==> config.mk <==
export PLATFORM = ihp-sg13g2
export DESIGN_NAME = rom_scan_reader_flat
export DESIGN_NICKNAME = d
export VERILOG_FILES = /design/src/rtl/rom_reader_pkg.sv /design/src/rtl/rom_scan_reader_if.sv /design/src/rtl/rom_settle_timer.sv /design/src/rtl/rom_scan_reader.sv /design/src/flat_wrapper.sv
export SDC_FILE = /design/constraint.sdc
export NUM_CORES = 1
export LEC_CHECK = 0
export BUFFER_PORTS_ARGS = -buffer_cell sg13g2_buf_2
export CAP_MARGIN = 10
export CELL_PAD_IN_SITES_DETAIL_PLACEMENT = 1
export CELL_PAD_IN_SITES_GLOBAL_PLACEMENT = 2
export CORE_MARGIN = 30
export CORE_UTILIZATION = 31
export CTS_BUF_LIST = sg13g2_buf_8 sg13g2_buf_16
export DETAILED_ROUTE_END_ITERATION = 8
export GPL_TIMING_DRIVEN = 0
export PLACE_DENSITY = 0.73
export SLEW_MARGIN = 20
export SYNTH_ARGS = -nofsm -noshare
export SYNTH_HDL_FRONTEND = slang
export SYNTH_SLANG_ARGS = --single-unit
export TNS_END_PERCENT = 30
==> constraint.sdc <==
create_clock -name clk -period 1.2 [get_ports clk]
set_input_delay 0.18 -clock clk [delete_from_list [all_inputs] [get_ports clk]]
set_output_delay 0.18 -clock clk [all_outputs]
set_load 0.01 [all_outputs]
==> src/rtl/rom_reader_pkg.sv <==
`default_nettype none
// ============================================================================
// Module      : rom_reader_pkg
// Description : Shared types and constants for the bipolar PROM dump reader:
//               FSM state encoding, default operation pin codes and the
//               bus widths of the supported chip types.
// Revision    : 1.0 - initial release
// ============================================================================
package rom_reader_pkg;

    // Reader FSM states, explicit 3-bit encoding
    typedef enum logic [2:0] {
        ST_IDLE    = 3'd0,
        ST_SETUP   = 3'd1,
        ST_SETTLE  = 3'd2,
        ST_CAPTURE = 3'd3,
        ST_PRESENT = 3'd4,
        ST_DONE    = 3'd5
    } state_e;

    // Operation pin codes (bit 0 = V1)
    localparam logic [3:0] C_OP_READ_DEFAULT = 4'b1100;
    localparam logic [3:0] C_OP_IDLE_DEFAULT = 4'b0011;

    // Chip geometries
    localparam int C_DATA_WIDTH_3604    = 8;
    localparam int C_ADDRESS_WIDTH_3604 = 9;
    localparam int C_DATA_WIDTH_3601    = 4;
    localparam int C_ADDRESS_WIDTH_3601 = 8;

endpackage
`default_nettype wire

==> src/rtl/rom_scan_reader_if.sv <==
`default_nettype none
// ============================================================================
// Module      : rom_scan_reader_if
// Description : Chip socket pins, control pulses and the captured-word
//               valid/ready handshake of the PROM reader. The master modport
//               is the reader itself. The checksum signal exists only when
//               ROM_READER_CHECKSUM_EN is defined.
// Revision    : 1.0 - initial release
// ============================================================================
interface rom_scan_reader_if #(
    parameter int DATA_WIDTH    = 8,
    parameter int ADDRESS_WIDTH = 9
);
    logic                     start;
    logic                     auto_mode;
    logic                     increment_address;
    logic                     decrement_address;
    logic [DATA_WIDTH-1:0]    data_line_in;
    logic [3:0]               operation;
    logic [ADDRESS_WIDTH-1:0] address_line;
    logic [DATA_WIDTH-1:0]    data_line;
    logic [ADDRESS_WIDTH-1:0] data_addr;
    logic                     data_valid;
    logic                     data_ready;
    logic                     busy;
    logic                     done;
`ifdef ROM_READER_CHECKSUM_EN
    logic [15:0]              checksum;

    modport master (
        input  start, auto_mode, increment_address, decrement_address,
        input  data_line_in, data_ready,
        output operation, address_line, data_line, data_addr,
        output data_valid, busy, done, checksum
    );
    modport slave (
        output start, auto_mode, increment_address, decrement_address,
        output data_line_in, data_ready,
        input  operation, address_line, data_line, data_addr,
        input  data_valid, busy, done, checksum
    );
`else
    modport master (
        input  start, auto_mode, increment_address, decrement_address,
        input  data_line_in, data_ready,
        output operation, address_line, data_line, data_addr,
        output data_valid, busy, done
    );
    modport slave (
        output start, auto_mode, increment_address, decrement_address,
        output data_line_in, data_ready,
        input  operation, address_line, data_line, data_addr,
        input  data_valid, busy, done
    );
`endif
endinterface
`default_nettype wire

==> src/rtl/rom_settle_timer.sv <==
`default_nettype none
// ============================================================================
// Module      : rom_settle_timer
// Description : Loadable down-counter that stops at zero; o_expired is high
//               while the count is zero. Loading N gives N+1 cycles of count
//               before (and including) the expired cycle.
// Revision    : 1.0 - initial release
// ============================================================================
module rom_settle_timer #(
    parameter int WIDTH = 2
) (
    input  wire logic             clk,
    input  wire logic             reset_n,
    input  wire logic             i_load,
    input  wire logic [WIDTH-1:0] i_load_value,
    input  wire logic             i_en,
    output logic                  o_expired
);
    logic [WIDTH-1:0] count_q;
    logic [WIDTH-1:0] count_d;

    // Next count: load wins, otherwise count down while enabled until zero
    always_comb begin
        count_d = count_q;
        if (i_load) begin
            count_d = i_load_value;
        end else if (i_en && (count_q != '0)) begin
            count_d = count_q - 1'b1;
        end
    end

    // Count register
    always_ff @(posedge clk or negedge reset_n) begin
        if (!reset_n) begin
            count_q <= '0;
        end else begin
            count_q <= count_d;
        end
    end

    assign o_expired = (count_q == '0);

endmodule
`default_nettype wire

==> src/rtl/rom_scan_reader.sv <==
`default_nettype none
// ============================================================================
// Module      : rom_scan_reader
// Description : PROM dump controller. Drives chip address and operation
//               pins, waits a settle time, captures the data word and offers
//               it on a valid/ready handshake. Manual single-step browsing
//               or automatic full-range scanning.
//               Optional feature macro: ROM_READER_CHECKSUM_EN adds a 16-bit
//               running sum of words transferred during an auto scan.
// Revision    : 1.0 - initial release
// ============================================================================
module rom_scan_reader
    import rom_reader_pkg::*;
#(
    parameter int         DATA_WIDTH    = C_DATA_WIDTH_3604,
    parameter int         ADDRESS_WIDTH = C_ADDRESS_WIDTH_3604,
    parameter int         SETTLE_CYCLES = 4,
    parameter logic [3:0] OP_READ       = C_OP_READ_DEFAULT,
    parameter logic [3:0] OP_IDLE       = C_OP_IDLE_DEFAULT
) (
    input  wire logic          clk,
    input  wire logic          reset_n,
    rom_scan_reader_if.master  bus
);
    // Timer loads SETTLE_CYCLES-1 so the SETTLE state lasts SETTLE_CYCLES cycles
    localparam int C_CNT_W = (SETTLE_CYCLES > 1) ? $clog2(SETTLE_CYCLES) : 1;
    localparam logic [C_CNT_W-1:0]       C_SETTLE_LOAD = C_CNT_W'(SETTLE_CYCLES - 1);
    localparam logic [ADDRESS_WIDTH-1:0] C_ADDR_LAST   = '1;

    state_e                   state_q, state_d;
    logic [ADDRESS_WIDTH-1:0] addr_q, addr_d;
    logic [DATA_WIDTH-1:0]    data_q, data_d;
    logic [ADDRESS_WIDTH-1:0] daddr_q, daddr_d;
    logic                     auto_q, auto_d;
    logic                     w_timer_load;
    logic                     w_settle_done;

    rom_settle_timer #(
        .WIDTH (C_CNT_W)
    ) u_settle_timer (
        .clk          (clk),
        .reset_n      (reset_n),
        .i_load       (w_timer_load),
        .i_load_value (C_SETTLE_LOAD),
        .i_en         (state_q == ST_SETTLE),
        .o_expired    (w_settle_done)
    );

    // Next-state, address, capture and mode decisions
    always_comb begin
        state_d      = state_q;
        addr_d       = addr_q;
        data_d       = data_q;
        daddr_d      = daddr_q;
        auto_d       = auto_q;
        w_timer_load = 1'b0;
        unique case (state_q)
            // DONE accepts the same triggers as IDLE; leaving it clears done
            ST_IDLE, ST_DONE: begin
                if (bus.start) begin
                    auto_d  = bus.auto_mode;
                    state_d = ST_SETUP;
                    if (bus.auto_mode) begin
                        addr_d = '0;
                    end
                end else if (bus.increment_address && !bus.decrement_address) begin
                    auto_d  = 1'b0;
                    addr_d  = addr_q + 1'b1;
                    state_d = ST_SETUP;
                end else if (bus.decrement_address && !bus.increment_address) begin
                    auto_d  = 1'b0;
                    addr_d  = addr_q - 1'b1;
                    state_d = ST_SETUP;
                end
            end
            ST_SETUP: begin
                w_timer_load = 1'b1;
                state_d      = ST_SETTLE;
            end
            ST_SETTLE: begin
                if (w_settle_done) begin
                    state_d = ST_CAPTURE;
                end
            end
            ST_CAPTURE: begin
                data_d  = bus.data_line_in;
                daddr_d = addr_q;
                state_d = ST_PRESENT;
            end
            ST_PRESENT: begin
                if (bus.data_ready) begin
                    if (!auto_q) begin
                        state_d = ST_IDLE;
                    end else if (addr_q == C_ADDR_LAST) begin
                        state_d = ST_DONE;
                    end else begin
                        addr_d  = addr_q + 1'b1;
                        state_d = ST_SETUP;
                    end
                end
            end
            default: state_d = ST_IDLE;
        endcase
    end

    // State and datapath registers
    always_ff @(posedge clk or negedge reset_n) begin
        if (!reset_n) begin
            state_q <= ST_IDLE;
            addr_q  <= '0;
            data_q  <= '0;
            daddr_q <= '0;
            auto_q  <= 1'b0;
        end else begin
            state_q <= state_d;
            addr_q  <= addr_d;
            data_q  <= data_d;
            daddr_q <= daddr_d;
            auto_q  <= auto_d;
        end
    end

    assign bus.operation    = ((state_q == ST_SETUP) || (state_q == ST_SETTLE) ||
                               (state_q == ST_CAPTURE)) ? OP_READ : OP_IDLE;
    assign bus.address_line = addr_q;
    assign bus.data_line    = data_q;
    assign bus.data_addr    = daddr_q;
    assign bus.data_valid   = (state_q == ST_PRESENT);
    assign bus.busy         = (state_q != ST_IDLE) && (state_q != ST_DONE);
    assign bus.done         = (state_q == ST_DONE);

`ifdef ROM_READER_CHECKSUM_EN
    logic [15:0] csum_q, csum_d;
    logic        w_auto_start;
    logic        w_auto_xfer;

    assign w_auto_start = ((state_q == ST_IDLE) || (state_q == ST_DONE)) &&
                          bus.start && bus.auto_mode;
    assign w_auto_xfer  = (state_q == ST_PRESENT) && bus.data_ready && auto_q;

    // Running sum: cleared by an auto start, accumulates auto-mode transfers only
    always_comb begin
        csum_d = csum_q;
        if (w_auto_start) begin
            csum_d = '0;
        end else if (w_auto_xfer) begin
            csum_d = csum_q + 16'(data_q);
        end
    end

    // Checksum register
    always_ff @(posedge clk or negedge reset_n) begin
        if (!reset_n) begin
            csum_q <= '0;
        end else begin
            csum_q <= csum_d;
        end
    end

    assign bus.checksum = csum_q;
`endif

endmodule
`default_nettype wire

==> src/flat_wrapper.sv <==
// flat-port wrapper written by rule: the top's interface ports become plain ports
module rom_scan_reader_flat import rom_reader_pkg::*;
#(
    parameter int         DATA_WIDTH    = C_DATA_WIDTH_3604,
    parameter int         ADDRESS_WIDTH = C_ADDRESS_WIDTH_3604,
    parameter int         SETTLE_CYCLES = 4,
    parameter logic [3:0] OP_READ       = C_OP_READ_DEFAULT,
    parameter logic [3:0] OP_IDLE       = C_OP_IDLE_DEFAULT
)
  (clk, reset_n, bus_start, bus_auto_mode, bus_increment_address, bus_decrement_address, bus_data_line_in, bus_data_ready, bus_operation, bus_address_line, bus_data_line, bus_data_addr, bus_data_valid, bus_busy, bus_done);
  rom_scan_reader_if #(.DATA_WIDTH(DATA_WIDTH), .ADDRESS_WIDTH(ADDRESS_WIDTH)) bus_i ();
  input  wire logic clk;
  input  wire logic reset_n;
  input wire logic [$bits(bus_i.start)-1:0] bus_start;
  input wire logic [$bits(bus_i.auto_mode)-1:0] bus_auto_mode;
  input wire logic [$bits(bus_i.increment_address)-1:0] bus_increment_address;
  input wire logic [$bits(bus_i.decrement_address)-1:0] bus_decrement_address;
  input wire logic [$bits(bus_i.data_line_in)-1:0] bus_data_line_in;
  input wire logic [$bits(bus_i.data_ready)-1:0] bus_data_ready;
  output wire logic [$bits(bus_i.operation)-1:0] bus_operation;
  output wire logic [$bits(bus_i.address_line)-1:0] bus_address_line;
  output wire logic [$bits(bus_i.data_line)-1:0] bus_data_line;
  output wire logic [$bits(bus_i.data_addr)-1:0] bus_data_addr;
  output wire logic [$bits(bus_i.data_valid)-1:0] bus_data_valid;
  output wire logic [$bits(bus_i.busy)-1:0] bus_busy;
  output wire logic [$bits(bus_i.done)-1:0] bus_done;
  assign bus_i.start = bus_start;
  assign bus_i.auto_mode = bus_auto_mode;
  assign bus_i.increment_address = bus_increment_address;
  assign bus_i.decrement_address = bus_decrement_address;
  assign bus_i.data_line_in = bus_data_line_in;
  assign bus_i.data_ready = bus_data_ready;
  assign bus_operation = bus_i.operation;
  assign bus_address_line = bus_i.address_line;
  assign bus_data_line = bus_i.data_line;
  assign bus_data_addr = bus_i.data_addr;
  assign bus_data_valid = bus_i.data_valid;
  assign bus_busy = bus_i.busy;
  assign bus_done = bus_i.done;
  rom_scan_reader #(.DATA_WIDTH(DATA_WIDTH), .ADDRESS_WIDTH(ADDRESS_WIDTH), .SETTLE_CYCLES(SETTLE_CYCLES), .OP_READ(OP_READ), .OP_IDLE(OP_IDLE)) u_core (.clk(clk), .reset_n(reset_n), .bus(bus_i));
endmodule
==> ihp-sg13g2_excerpts/config.mk <==
# From ihp-sg13g2/config.mk (excerpt)
# A value set with ?= is a default, which the design's own settings replace.
export DONT_USE_CELLS += \
sg13g2_lgcp_1 \
sg13g2_sighold \
sg13g2_slgcp_1 \
sg13g2_dfrbp_2
export IO_PLACER_V ?= Metal2
export IO_PLACER_H ?= Metal3
export CORE_MARGIN ?= 17.5
export PLACE_DENSITY ?= 0.65
export MIN_ROUTING_LAYER    ?= Metal2
export MAX_ROUTING_LAYER    ?= Metal5
==> ihp-sg13g2_excerpts/tech.lef <==
# From ihp-sg13g2/lef/sg13g2_tech.lef (excerpt)
LAYER Metal1
  TYPE ROUTING ;
  DIRECTION HORIZONTAL ;
  PITCH 0.42 ;
  WIDTH 0.16 ;
END Metal1
LAYER Metal2
  TYPE ROUTING ;
  DIRECTION VERTICAL ;
  PITCH 0.48 ;
  WIDTH 0.20 ;
END Metal2
LAYER Metal3
  TYPE ROUTING ;
  DIRECTION HORIZONTAL ;
  PITCH 0.42 ;
  WIDTH 0.20 ;
END Metal3
LAYER Metal4
  TYPE ROUTING ;
  DIRECTION VERTICAL ;
  PITCH 0.48 ;
  WIDTH 0.20 ;
END Metal4
LAYER Metal5
  TYPE ROUTING ;
  DIRECTION HORIZONTAL ;
  PITCH 0.42 ;
  WIDTH 0.20 ;
END Metal5
# From ihp-sg13g2/lef/sg13g2_stdcell.lef (excerpt)
SITE CoreSite
  CLASS CORE ;
  SIZE 0.48 BY 3.78 ;
END CoreSite
==> ihp-sg13g2_excerpts/setRC.tcl <==
# From ihp-sg13g2/setRC.tcl (excerpt)
# Resistance in kohm and capacitance in pF, per um of wire. Final timing uses extracted values instead.
set_layer_rc -layer Metal2 -resistance 2.53519E-03 -capacitance 1.69121E-04
set_layer_rc -layer Metal3 -resistance 1.54329E-03 -capacitance 1.82832E-04
set_layer_rc -layer Metal4 -resistance 6.31424E-04 -capacitance 1.66454E-04
set_layer_rc -layer Metal5 -resistance 6.84051E-04 -capacitance 8.57431E-05
set_wire_rc -signal -resistance 2.07259E-03 -capacitance 1.73072E-04
set_wire_rc -clock -resistance 2.48603E-03 -capacitance 1.44812E-04
==> ihp-sg13g2_excerpts/cells.lib <==
/* Parts of the Liberty data used for synthesis and timing (excerpt, values as in the source). It
   holds, for a selection of cell families, the type with the most instances after synthesis (run
   1). Some cells of the worst setup path after layout (run 1) are included. Delay tables are given
   for some arcs of that path. Of an arc's conditions, only those that set its delay on the path are
   kept. Further tables are examples, with their first few index points only. Other cells,
   attributes and tables are omitted. */
/* ihp-sg13g2/lib/sg13g2_stdcell_typ_1p20V_25C.lib */
library (sg13g2_stdcell_typ_1p20V_25C) {
  delay_model : table_lookup;
  capacitive_load_unit (1,pf);
  leakage_power_unit : "1pW";
  time_unit : "1ns";
  voltage_unit : "1V";
  nom_temperature : 25;
  nom_voltage : 1.2;
  operating_conditions (sg13g2_stdcell_typ_1p20V_25C) {
    process : 1;
    temperature : 25;
    voltage : 1.2;
  }
  lu_table_template (TIMING_DELAY_7x7ds1) {
    variable_1 : input_net_transition;
    variable_2 : total_output_net_capacitance;
  }
  power_lut_template (passive_POWER_7x1ds1) {
    variable_1 : input_transition_time;
  }
  cell (sg13g2_a221oi_1) {
    area : 14.5152;
    pin (Y) {
      direction : "output";
      function : "!((A1*A2)+(B1*B2)+C1)";
      timing () {
        related_pin : "C1";
        timing_sense : negative_unate;
        timing_type : combinational;
        when : "(!A1 * !A2 * B1 * !B2)";
        cell_rise (TIMING_DELAY_7x7ds1) {
          index_1 ("0.0186, 0.0966, 0.174, 0.3294, 0.6408, 1.263, 2.5074");
          index_2 ("0.001, 0.0234, 0.039, 0.0648, 0.108, 0.18, 0.3");
          values ( \
            "0.0608354, 0.227885, 0.341697, 0.529318, 0.843513, 1.36626, 2.23792", \
            "0.0892334, 0.26018, 0.37449, 0.563122, 0.87719, 1.40026, 2.27207", \
            "0.109292, 0.292247, 0.406441, 0.594483, 0.909389, 1.43285, 2.30499", \
            "0.137198, 0.353747, 0.473468, 0.66322, 0.977477, 1.50082, 2.3732", \
            "0.175883, 0.451569, 0.591102, 0.796462, 1.11776, 1.64131, 2.51338", \
            "0.228116, 0.588272, 0.763505, 1.01112, 1.37087, 1.91693, 2.78838", \
            "0.29925, 0.771963, 1.00366, 1.3207, 1.76815, 2.39893, 3.33436" \
          );
        }
      }
    }
    pin (A1) {
      direction : "input";
      capacitance : 0.00296655;
    }
    pin (A2) {
      direction : "input";
      capacitance : 0.00300247;
    }
    pin (B1) {
      direction : "input";
      capacitance : 0.00292453;
    }
    pin (B2) {
      direction : "input";
      capacitance : 0.00302059;
    }
    pin (C1) {
      direction : "input";
      capacitance : 0.0028559;
    }
  }
  cell (sg13g2_buf_2) {
    area : 9.072;
    pin (X) {
      direction : "output";
      function : "A";
      timing () {
        related_pin : "A";
        timing_sense : positive_unate;
        timing_type : combinational;
        cell_rise (TIMING_DELAY_7x7ds1) {
          index_1 ("0.0186, 0.0966, 0.174, 0.3294, 0.6408, 1.263, 2.5074");
          index_2 ("0.001, 0.0468, 0.078, 0.1296, 0.216, 0.36, 0.6");
          values ( \
            "0.0560683, 0.126202, 0.169967, 0.241918, 0.362315, 0.562233, 0.895548", \
            "0.0935084, 0.164723, 0.20844, 0.280341, 0.400506, 0.601202, 0.934418", \
            "0.117733, 0.190429, 0.234213, 0.306203, 0.42641, 0.626761, 0.960431", \
            "0.152792, 0.229717, 0.272788, 0.344359, 0.46425, 0.664215, 0.997503", \
            "0.200937, 0.287749, 0.330368, 0.401223, 0.520785, 0.719891, 1.05289", \
            "0.26609, 0.368462, 0.411913, 0.48229, 0.601108, 0.800279, 1.13212", \
            "0.354724, 0.48041, 0.528316, 0.600564, 0.719995, 0.917843, 1.24889" \
          );
        }
      }
    }
    pin (A) {
      direction : "input";
      capacitance : 0.00261926;
    }
  }
  cell (sg13g2_dfrbpq_1) {
    area : 48.9888;
    cell_leakage_power : 510.516;
    pin (Q) {
      direction : "output";
      function : "IQ";
    }
    pin (CLK) {
      direction : "input";
      capacitance : 0.00276968;
      internal_power () {
        rise_power (passive_POWER_7x1ds1) {
          index_1 ("0.0186, 0.0966, 0.174");
          values ( \
            "0.0110468, 0.0106605, 0.0106869" \
          );
        }
      }
    }
    pin (D) {
      direction : "input";
      capacitance : 0.00141962;
    }
    pin (RESET_B) {
      direction : "input";
      capacitance : 0.00508666;
    }
    ff (IQ,IQN) {
      clear : "RESET_B'";
      clocked_on : "CLK";
      next_state : "D";
    }
  }
  cell (sg13g2_mux2_1) {
    area : 18.144;
    cell_leakage_power : 246.339;
    pin (X) {
      direction : "output";
      function : "(!S*A0)+(S*A1)";
    }
    pin (A0) {
      direction : "input";
      capacitance : 0.00278055;
    }
    pin (A1) {
      direction : "input";
      capacitance : 0.00288461;
    }
    pin (S) {
      direction : "input";
      capacitance : 0.00505031;
    }
  }
  cell (sg13g2_o21ai_1) {
    area : 9.072;
    cell_leakage_power : 126.64;
    pin (Y) {
      direction : "output";
      function : "!((A1+A2)*B1)";
    }
    pin (A1) {
      direction : "input";
      capacitance : 0.00337155;
    }
    pin (A2) {
      direction : "input";
      capacitance : 0.0033406;
    }
    pin (B1) {
      direction : "input";
      capacitance : 0.00320963;
    }
  }
}
### Cells and area after synthesis (run 1), for the excerpt's cell types

Cells by type
* dfrbpq_1: number 32, area of all instances 1567.6 um^2
* o21ai_1: number 22, area of all instances 199.6 um^2
* mux2_1: number 16, area of all instances 290.3 um^2
* a221oi_1: number 6, area of all instances 87.1 um^2
* buf_2: number 5, area of all instances 45.4 um^2
* other types (25): number 104, area of all instances 957.8 um^2
* all cells: number 185, area of all instances 3147.8 um^2

### Cell delays on the worst setup path of the routed design (run 1)

With extracted wires. A load is pins plus wire; the timer also models wire resistance, so a delay can differ from the table's value at that load.

* path type: reg2reg
* clock arrival at the launching flip-flop: 0.1670 ns

Arcs
* dfrbpq_2: timing arc CLK to Q, edge in and out rise to fall, input wire delay 0.0000 ns, input slew 0.0260 ns, output load 0.0154 pF, cell delay 0.1899 ns
* buf_8: timing arc A to X, edge in and out fall to fall, input wire delay 0.0001 ns, input slew 0.0365 ns, output load 0.0282 pF, cell delay 0.0811 ns
* or3_1: timing arc A to X, edge in and out fall to fall, input wire delay 0.0006 ns, input slew 0.0261 ns, output load 0.0059 pF, cell delay 0.1521 ns
* a221oi_1: timing arc C1 to Y, edge in and out fall to rise, input wire delay 0.0001 ns, input slew 0.0417 ns, output load 0.0070 pF, cell delay 0.1144 ns
* buf_2: timing arc A to X, edge in and out rise to rise, input wire delay 0.0001 ns, input slew 0.1541 ns, output load 0.0138 pF, cell delay 0.1317 ns
* buf_8: timing arc A to X, edge in and out rise to rise, input wire delay 0.0002 ns, input slew 0.0435 ns, output load 0.0311 pF, cell delay 0.0796 ns
* and2_2: timing arc A to X, edge in and out rise to rise, input wire delay 0.0002 ns, input slew 0.0291 ns, output load 0.0156 pF, cell delay 0.1118 ns
* a221oi_1: timing arc B1 to Y, edge in and out rise to fall, input wire delay 0.0002 ns, input slew 0.0490 ns, output load 0.0037 pF, cell delay 0.0699 ns
* o21ai_1: timing arc A2 to Y, edge in and out fall to rise, input wire delay 0.0000 ns, input slew 0.0987 ns, output load 0.0065 pF, cell delay 0.1291 ns
* nand2b_1: timing arc B to Y, edge in and out rise to fall, input wire delay 0.0001 ns, input slew 0.1064 ns, output load 0.0032 pF, cell delay 0.0738 ns

* arrival: 1.3019 ns
* required time: 1.2466 ns
* path slack: -0.0553 ns

==> impl_metrics.json, run 1 <==
{
  "relSlewSlack_pct": 90.5,
  "fp.coreArea_sq_mm": 0.00986,
  "viasPerCell": 5.79,
  "wl_metal2_um": 4580,
  "fin_worst_skew_ns": 0.00214,
  "drt_iter0_markers": 58,
  "clk_latency_ns": 0.17,
  "hold_slack_ns": 0.199,
  "cts_num_sinks": 32,
  "synth_top_area_share_pct": 49.8,
  "cp_top_family": "simple AND/OR/NAND/NOR gates",
  "crit_type": "reg -> reg",
  "cp.arrival_ns": 1.30,
  "power_mw": 5.44,
  "pwr-share-comb_pct": 42.2,
  "gp_congestion": 0.509,
  "worst-path-buf-inv": 3,
  "synthCells": 185,
  "nets": 312,
  "die_y_um": 161,
  "critical_path.max_fanout": 7,
  "crit_path_start_kind": "register",
  "htreeDepth": 3,
  "rr_startpoint": "u_core.bus.address_line[2]",
  "critical_path_required_ns": 1.25,
  "setup_viol": 7,
  "min_to": "u_core.auto_q",
  "synth_top_area_cell": "dfrbpq_1",
  "io_pins": 48,
  "yosys_warnings": 1,
  "grt_max_degree": 9,
  "max_stage_delay_ns": 0.19,
  "dp_hpwl_um": 6110,
  "finalWorstSetupSlack_ns": -0.0553,
  "antenna_found_initial": 0,
  "detail-route-antenna-nets": 0,
  "worstHoldStart": "bus_auto_mode",
  "violations": "setup timing",
  "wl_per_cell_um": 28.6,
  "rows": 26,
  "start_util_pct": 31.9,
  "slowest_stage": "dfrbpq_2",
  "min_path_cells": 3,
  "swShare_pct": 29.3,
  "path_clk_slew_ns": 0.03,
  "max_cap_viol_count": 0,
  "yosys-top-cells-count": "dfrbpq_1, o21ai_1, mux2_1",
  "finalCritPeriodShare_pct": 105,
  "max_freq_ghz": 0.797,
  "grt_usage_pct": 4.38,
  "final_util_pct": 44.6,
  "syn-cell-area_sq_mm": 0.00315,
  "syn_nets": 200,
  "drv_fanout": 0,
  "drt-pass1-iter-count": 4,
  "path_cells": "buf_8 > or3_1 > a221oi_1 > buf_2 > buf_8 > and2_2 > a221oi_1 > o21ai_1 > nand2b_1",
  "die-area_sq_mm": 0.0258,
  "die_w_um": 161,
  "yosysSeqAreaShare_pct": 49.8,
  "period_needed_ns": 1.26,
  "maxSlewViolCount": 0,
  "outcome": "finished, violations left",
  "yosysUniqueCellTypes": 30,
  "numCtsBuffers": 9,
  "area_growth_syn_to_layout_pct": 39.5,
  "ff2ff_path_depth": 9,
  "grt_pass1_wl_um": 12500,
  "hold_viol_final": 0,
  "synthTopCellsByArea": "dfrbpq_1, mux2_1, o21ai_1",
  "p_int_mw": 3.84,
  "nWellTaps": 0,
  "tritoncts": "built",
  "routed_wl_um": 8450,
  "cts.root.buffer_cell": "buf_8",
  "metal4WireLength_um": 36,
  "num_vias": 1709,
  "final.setup.tns_ns": -0.196,
  "pwr-share-clk_pct": 15.4,
  "worstReg2RegEnd": "u_core.bus.address_line[8]",
  "portBuffers": 47,
  "vdd_drop_max_uv": 12400,
  "worst_pin_slew_ns": 0.238,
  "power_density_mw_per_mm2": 1240,
  "synthFlopType": "dfrbpq_1",
  "grt_setup_unrepaired": "yes",
  "n_antenna_cell": 0,
  "rrSetupSlack_ns": -0.06,
  "grt_pass1_vias": 1793,
  "route.detailed.drc": 0,
  "clockBufferDepth": 2,
  "drive_above_1_share_pct": 35.3,
  "p_sw_mw": 1.59,
  "grt.overflow.total": 0,
  "p_leak_nw": 341,
  "pwr-share-seq_pct": 42.4,
  "cp-end-kind": "register",
  "dr_wl_metal3_um": 3830,
  "synth_area_per_cell_sq_um": 17.0,
  "hold_class": "in -> reg",
  "synth_seq_cells": 32,
  "synth.most_common_cell": "dfrbpq_1"
}
[power by group through the flow]
stage               sequential, mW  combinational [mW]  clock [mW]
floorplan                     2.34                1.05           0
global placement              2.32                1.76           0
detailed placement            2.28                1.88           0
CTS                           2.32                2.23       0.856
global route                  2.35                2.52       0.892
finish                        2.31                2.29       0.837
[timing repair]
item                                    CTS  global route
hold buffers                              0             0
setup buffers                            25            19
endpoints found under the setup margin   26            24
resized for setup                        46            10
pin swaps                                15            19
[layout make-up]
class / instances / area [sq um]
Clock buffer: 9 / 212
Timing Repair Buffer: 102 / 958
Buffer: 10 / 105
Fill cell: 712 / 5470
Multi-Input combinational cell: 131 / 1470
Inverter: 11 / 59.9
Sequential cell: 32 / 1590
[how the worst max path moves through the flow]
stage / start / endpoint / depth (start not counted)
2_1_floorplan: u_core.bus.address_line[5] / u_core.bus.address_line[6] / 7
3_3_place_gp: u_core.bus.address_line[5] / u_core.bus.address_line[6] / 7
3_5_place_dp: u_core.state_q[1] / u_core.bus.address_line[8] / 10
4_1_cts: u_core.bus.address_line[0] / u_core.bus.address_line[8] / 10
5_1_grt: u_core.state_q[2] / u_core.bus.address_line[3] / 8
6_report: u_core.bus.address_line[2] / u_core.bus.address_line[8] / 9
[worst reg2reg max path, stage delays in order, from the launching register on]
cell and delay (ns):
dfrbpq_2 0.19, buf_8 0.08, or3_1 0.15, a221oi_1 0.11, buf_2 0.13, buf_8 0.08
and2_2 0.11, a221oi_1 0.07, o21ai_1 0.13, nand2b_1 0.07
[through the flow]
step	std cells	setup slack, ns	area, sq um
2_1_floorplan	185	0.00509	3150
3_3_place_gp	232	-0.174	3570
3_5_place_dp	246	-0.297	3680
4_1_cts	279	-0.0490	4280
5_1_grt	295	-0.135	4390
6_report	295	-0.0553	4390
[cell families after synthesis]
family / Yosys count / synth area share, %
mux: 16 / 9.22
simple gates: 68 / 19.9
flops: 32 / 49.8
buf+inv: 22 / 5.25
compound gates: 44 / 14.5
xor+xnor: 3 / 1.38
[sequential cells by signal, indices dropped and copies added, names as in the netlist]
name                           count
u_core.bus.address_line            9
u_core.bus.data_addr               9
u_core.auto_q                      1
u_core.state_q                     3
u_core.bus.data_line               8
u_core.u_settle_timer.count_q      2
[layout by cell type, fill, tap and decap left out, types with 10 or more instances in the layout]
cell,count
buf_2,59
buf_1,42
o21ai_1,22
dfrbpq_1,21
buf_8,16
mux2_1,16
inv_1,11
dfrbpq_2,11
nor2_1,10
nand2_1,10
[layer usage]
layer   vias up  track usage, %  share of wire (%)
Metal1      900               -                  -
Metal2      799            10.7                 54
Metal3       10            7.17                 45
Metal4        0               0               0.43
Metal5        -               0                  0
(Power assumes the default switching activity.)
==> run 2, diff against run 1 <==
- CELL_PAD_IN_SITES_DETAIL_PLACEMENT: 1 -> not set
- CELL_PAD_IN_SITES_GLOBAL_PLACEMENT: 2 -> not set
- CORE_UTILIZATION: 31 -> 48
- PLACE_DENSITY: 0.73 -> 0.74
==> impl_metrics.json, run 2 (synthesis gave the netlist of run 1 again) <==
{
  "nWellTaps": 0,
  "setup_viol": 9,
  "routed_wl_um": 7600,
  "gp_congestion": 0.540,
  "viasPerCell": 6.02,
  "clockBufferDepth": 2,
  "numCtsBuffers": 9,
  "worst_pin_slew_ns": 0.245,
  "clk_latency_ns": 0.17,
  "slowest_stage": "dfrbpq_2",
  "cts_num_sinks": 32,
  "maxSlewViolCount": 0,
  "route.detailed.drc": 0,
  "rr_startpoint": "u_core.bus.address_line[0]",
  "grt_max_degree": 9,
  "area_growth_syn_to_layout_pct": 37.7,
  "grt_use_metal4_pct": 0.138,
  "die-area_sq_mm": 0.0199,
  "vdd_drop_max_uv": 10900,
  "wl_per_cell_um": 26.4,
  "worstReg2RegEnd": "u_core.bus.address_line[2]",
  "hold_class": "in -> async",
  "drv_fanout": 0,
  "max_cap_viol_count": 0,
  "grt_pass1_vias": 1722,
  "top_usage_layer": "Metal2",
  "placed_cells": 246,
  "violations": "setup timing",
  "grt_setup_unrepaired": "yes",
  "hold_viol_final": 0,
  "dp_hpwl_um": 5570,
  "finalWorstSetupSlack_ns": -0.116,
  "die_w_um": 141,
  "worstSetupEndpoint": "u_core.bus.address_line[2]",
  "drive_above_1_share_pct": 33.0,
  "finalCritPeriodShare_pct": 110,
  "drt_iter0_markers": 102,
  "critical_path.max_fanout": 4,
  "outcome": "finished, violations left",
  "htreeDepth": 3,
  "pre_cts_slack_ns": -0.265,
  "fin_worst_skew_ns": 0.00354,
  "drt-pass1-iter-count": 4,
  "holdBufCountCts": 0,
  "cp_top_family": "compound AO/OA/AOI/OAI gates",
  "p_leak_nw": 167,
  "nFillCells": 294,
  "path_clk_slew_ns": 0.03,
  "antenna_found_initial": 0,
  "wl_metal2_um": 3710,
  "startpoint": "u_core.bus.address_line[0]",
  "fp.coreArea_sq_mm": 0.00640,
  "crit_path_start_kind": "register",
  "cp-end-kind": "register",
  "dr_wl_metal3_um": 3650,
  "start_util_pct": 49.2,
  "power_density_mw_per_mm2": 1250,
  "nets": 305,
  "period_needed_ns": 1.32,
  "final_cell_mix": "buf_2, buf_1, o21ai_1, dfrbpq_1, mux2_1",
  "grt_pass1_wl_um": 11300,
  "relSlewSlack_pct": 90.2,
  "rows": 21,
  "layout_commonest_cell": "buf_2",
  "io_pins": 48,
  "seqCellArea_sq_mm": 0.00159,
  "fin_cells": 288,
  "crit_type": "reg -> reg",
  "max_stage_delay_ns": 0.18,
  "rrSetupSlack_ns": -0.12,
  "final.setup.tns_ns": -0.659,
  "n_antenna_cell": 0,
  "grt_usage_pct": 5.17,
  "critical_path_required_ns": 1.25,
  "cp.arrival_ns": 1.36,
  "grt.overflow.total": 0,
  "portBuffers": 47,
  "detail-route-antenna-nets": 0,
  "cts.root.buffer_cell": "buf_8",
  "grt_use_metal3_pct": 8.74,
  "max_freq_ghz": 0.760,
  "num_vias": 1735,
  "worst-path-buf-inv": 3,
  "metal4WireLength_um": 240,
  "path_depth": 9,
  "tritoncts": "built",
  "ff2ff_path_depth": 9,
  "die_y_um": 141,
  "multiInputGateArea_sq_mm": 0.00144,
  "metal2_usage_pct": 12.2,
  "path_cells": "buf_2 > nand3_1 > or3_1 > a221oi_1 > buf_2 > buf_1 > o21ai_1 > a221oi_1 > o21ai_1",
  "hold_slack_ns": 0.191
}
## run 2: worst min-delay path by stage
| stage | start | slack [ns] | endpoint |
|---|---|---|---|
| 2_1_floorplan | u_core.auto_q | 0.27 | u_core.auto_q |
| 3_3_place_gp | u_core.bus.data_addr[7] | 0.27 | u_core.bus.data_addr[7] |
| 3_5_place_dp | u_core.bus.data_addr[7] | 0.28 | u_core.bus.data_addr[7] |
| 4_1_cts | reset_n | 0.19 | u_core.bus.address_line[8] |
| 5_1_grt | reset_n | 0.19 | u_core.bus.address_line[8] |
| 6_report | reset_n | 0.19 | u_core.bus.address_line[8] |
## run 2: routing by layer
metal	vias to the layer above	part of all wire, %
Metal1	886	-
Metal2	794	49
Metal3	55	48
Metal4	0	3.2
Metal5	-	0
## run 2: power by group
part | switching [mW] | internal, mW
sequential | 0.200 | 2.10
combinational | 1.06 | 1.20
clock | 0.292 | 0.548
## run 2: worst reg2reg max path, stage delays in order (launching register included)
cell and delay [ns]:
dfrbpq_2 0.18, buf_2 0.08, nand3_1 0.11, or3_1 0.18
a221oi_1 0.13, buf_2 0.12, buf_1 0.07, o21ai_1 0.06
a221oi_1 0.17, o21ai_1 0.09
## run 2: area by class of cell
class,instances,area share [%]
Sequential cell,32,36.6
Buffer,10,2.43
Multi-Input combinational cell,131,33.3
Inverter,11,1.38
Clock buffer,9,4.90
Timing Repair Buffer,95,21.4
## run 2: what timing repair did
item,CTS,global route
setup buffers,24,11
setup endpoints to repair,25,24
gates resized for setup,40,9
pin swaps,12,15
## run 2: metrics by stage
step / cell area, sq um / power, mW / util [%]
6_report: 4330 / 5.40 / 67.7
5_1_grt: 4330 / 5.70 / 67.7
4_1_cts: 4230 / 5.33 / 66.1
3_5_place_dp: 3680 / 4.12 / 57.4
3_3_place_gp: 3570 / 4.03 / 55.8
2_1_floorplan: 3150 / 3.39 / -
==> run 3, diff against run 2 <==
- ABC_AREA: not set -> 1
==> impl_metrics.json, run 3 <==
{
  "drive_above_1_share_pct": 30.8,
  "wl_per_cell_um": 24.2,
  "cp.arrival_ns": 1.27,
  "grt_usage_pct": 4.73,
  "hold_viol_final": 0,
  "route.detailed.drc": 0,
  "ff2ff_path_depth": 12,
  "drt-pass1-iter-count": 4,
  "synth_top_area_cell": "dfrbpq_1",
  "detail-route-antenna-nets": 0,
  "grt_max_degree": 9,
  "violations": "setup timing",
  "grt_use_metal3_pct": 7.73,
  "path_cells": "nand2_2 > nor2b_2 > nand3_1 > nor3_2 > nand3_1 > nand2_1 > nand2_2 > nand2_2 > buf_8 > buf_16 > nand2_2 > o21ai_1",
  "synth.most_common_cell": "nand2_1",
  "fin_worst_skew_ns": 0.00122,
  "period_needed_ns": 1.24,
  "worstReg2RegEnd": "u_core.bus.address_line[1]",
  "hold_slack_ns": 0.209,
  "crit_path_start_kind": "register",
  "max_stage_delay_ns": 0.19,
  "worst_pin_slew_ns": 0.226,
  "maxSlewViolCount": 0,
  "portBuffers": 47,
  "yosysSeqAreaShare_pct": 51.8,
  "cts_num_sinks": 32,
  "fp.coreArea_sq_mm": 0.00595,
  "critical_path_required_ns": 1.24,
  "rrSetupSlack_ns": -0.04,
  "antenna_found_initial": 0,
  "layout_commonest_cell": "buf_2",
  "grt_setup_unrepaired": "yes",
  "synth_top_area_share_pct": 51.8,
  "die_w_um": 139,
  "crit_top_cell": "nand2_2",
  "drt_iter0_markers": 93,
  "vdd_drop_max_uv": 9590,
  "synthTopCellsByArea": "dfrbpq_1, nand2_1, o21ai_1",
  "relSlewSlack_pct": 91.0,
  "clockBufferDepth": 2,
  "grt_pass1_vias": 1557,
  "synth_area_per_cell_sq_um": 15.2,
  "crit_type": "reg -> reg",
  "rows": 20,
  "max_freq_ghz": 0.807,
  "critical_path.max_fanout": 8,
  "p_leak_nw": 151,
  "dp_hpwl_um": 5030,
  "min_to": "u_core.auto_q",
  "syn_nets": 214,
  "fin_area_sq_mm": 0.00392,
  "clk_latency_ns": 0.16,
  "synthCells": 199,
  "num_vias": 1545,
  "htreeDepth": 3,
  "die_y_um": 139,
  "start_util_pct": 50.9,
  "grt_pass1_wl_um": 10100,
  "routed_wl_um": 6740,
  "nets": 296,
  "hold_class": "in -> reg",
  "worstHoldStart": "bus_auto_mode",
  "metal2_usage_pct": 11.6,
  "finalWorstSetupSlack_ns": -0.0387,
  "place_area_sq_mm": 0.00352,
  "gp_congestion": 0.526,
  "path_clk_slew_ns": 0.02,
  "grt_use_metal4_pct": 0,
  "yosys-top-cells-count": "nand2_1, dfrbpq_1, o21ai_1",
  "viasPerCell": 5.54,
  "top_usage_layer": "Metal2",
  "tritoncts": "built",
  "yosys_warnings": 1,
  "placed_cells": 255,
  "setup_viol": 9,
  "fin_cells": 279,
  "worst-path-buf-inv": 2,
  "drv_fanout": 0,
  "yosysUniqueCellTypes": 23,
  "area_growth_syn_to_layout_pct": 29.5,
  "numCtsBuffers": 9,
  "cp_top_family": "simple AND/OR/NAND/NOR gates",
  "min_path_cells": 3,
  "die-area_sq_mm": 0.0194,
  "finalCritPeriodShare_pct": 103,
  "max_cap_viol_count": 0,
  "synthFlopType": "dfrbpq_1",
  "n_antenna_cell": 0,
  "cp-end-kind": "register",
  "outcome": "finished, violations left",
  "final_cell_mix": "buf_2, nand2_1, o21ai_1, dfrbpq_1, inv_1",
  "synth_seq_cells": 32,
  "slowest_stage": "dfrbpq_2",
  "cts.root.buffer_cell": "buf_8",
  "syn-cell-area_sq_mm": 0.00303,
  "grt.overflow.total": 0,
  "rr_startpoint": "u_core.bus.address_line[0]",
  "nWellTaps": 0,
  "io_pins": 48,
  "power_density_mw_per_mm2": 1290
}
## run 3: changes by cell type in the layout (fill, tap and decap cells not counted), moves of 8 or more
cell	before	now
mux2_1	16	8
inv_1	11	24
buf_1	38	22
nand2_1	10	35
## run 3: metrics by stage
| step | TNS (ns) | utilization (%) | setup WS [ns] | power (mW) |
|---|---|---|---|---|
| after floorplan | 0 | - | 0.0639 | 3.31 |
| after global placement | -0.373 | 58.0 | -0.0578 | 3.94 |
| after detailed placement | -1.98 | 59.1 | -0.283 | 4.00 |
| after CTS | 0 | 65.2 | 0.000680 | 5.02 |
| after global routing | -1.32 | 65.9 | -0.149 | 5.34 |
| final | -0.285 | 65.9 | -0.0387 | 5.06 |
## run 3: cell type report
cell class | count | area, sq um
flip-flops and latches | 32 | 1570
plain buffers | 6 | 59.9
multi-input cells | 133 | 1250
repair buffers | 71 | 660
fillers | 313 | 2030
inverters | 28 | 160
clock buffers | 9 | 212
## run 3: power breakdown
group          switching (mW)  internal, mW
sequential              0.193          2.10
combinational            1.04         0.887
clock                   0.281         0.548
total                    1.52          3.54
## run 3: worst max-delay path by stage
stage | start | end | slack [ns] | depth (start not counted)
after floorplan | u_core.bus.address_line[1] | u_core.bus.address_line[0] | 0.06 | 11
after global placement | u_core.bus.address_line[1] | u_core.bus.address_line[1] | -0.06 | 11
after detailed placement | u_core.bus.address_line[2] | u_core.bus.address_line[0] | -0.28 | 11
after CTS | u_core.bus.address_line[1] | u_core.bus.address_line[8] | 0.0007 | 13
after global routing | u_core.bus.address_line[0] | u_core.bus.address_line[4] | -0.15 | 11
final | u_core.bus.address_line[0] | u_core.bus.address_line[1] | -0.04 | 12
## run 3: worst reg2reg max path, delay by kind of cell, from the launching register on
kind,cells,stage delay [ns]
AO/OA/AOI/OAI,1,0.04
flip-flops,1,0.19
buffers and inverters,2,0.17
AND/OR/NAND/NOR,9,0.72
## run 3: logic make-up after synthesis
| group | after synthesis | share of synthesized area [%] |
|---|---|---|
| AOI/OAI and AO/OA | 43 | 13.3 |
| xor gates and xnor gates | 1 | 0.480 |
| buffers and inverters | 34 | 7.19 |
| DFF | 32 | 51.8 |
| muxes | 8 | 4.80 |
| and+or+nand+nor | 81 | 22.4 |
## run 3: repair_timing
item | in CTS | in global routing
pin swaps | 4 | 6
resized for setup | 12 | 4
setup buffers | 14 | 1
hold buffers | 0 | 0
endpoints found under the setup margin | 18 | 20
## run 3: layer usage
layer / share of wire (%) / vias up / routed length (um)
Metal2: 53 / 684 / 3550
Metal5: 0 / - / 0
Metal1: - / 835 / -
Metal4: 2.0 / 0 / 135
Metal3: 45 / 26 / 3060
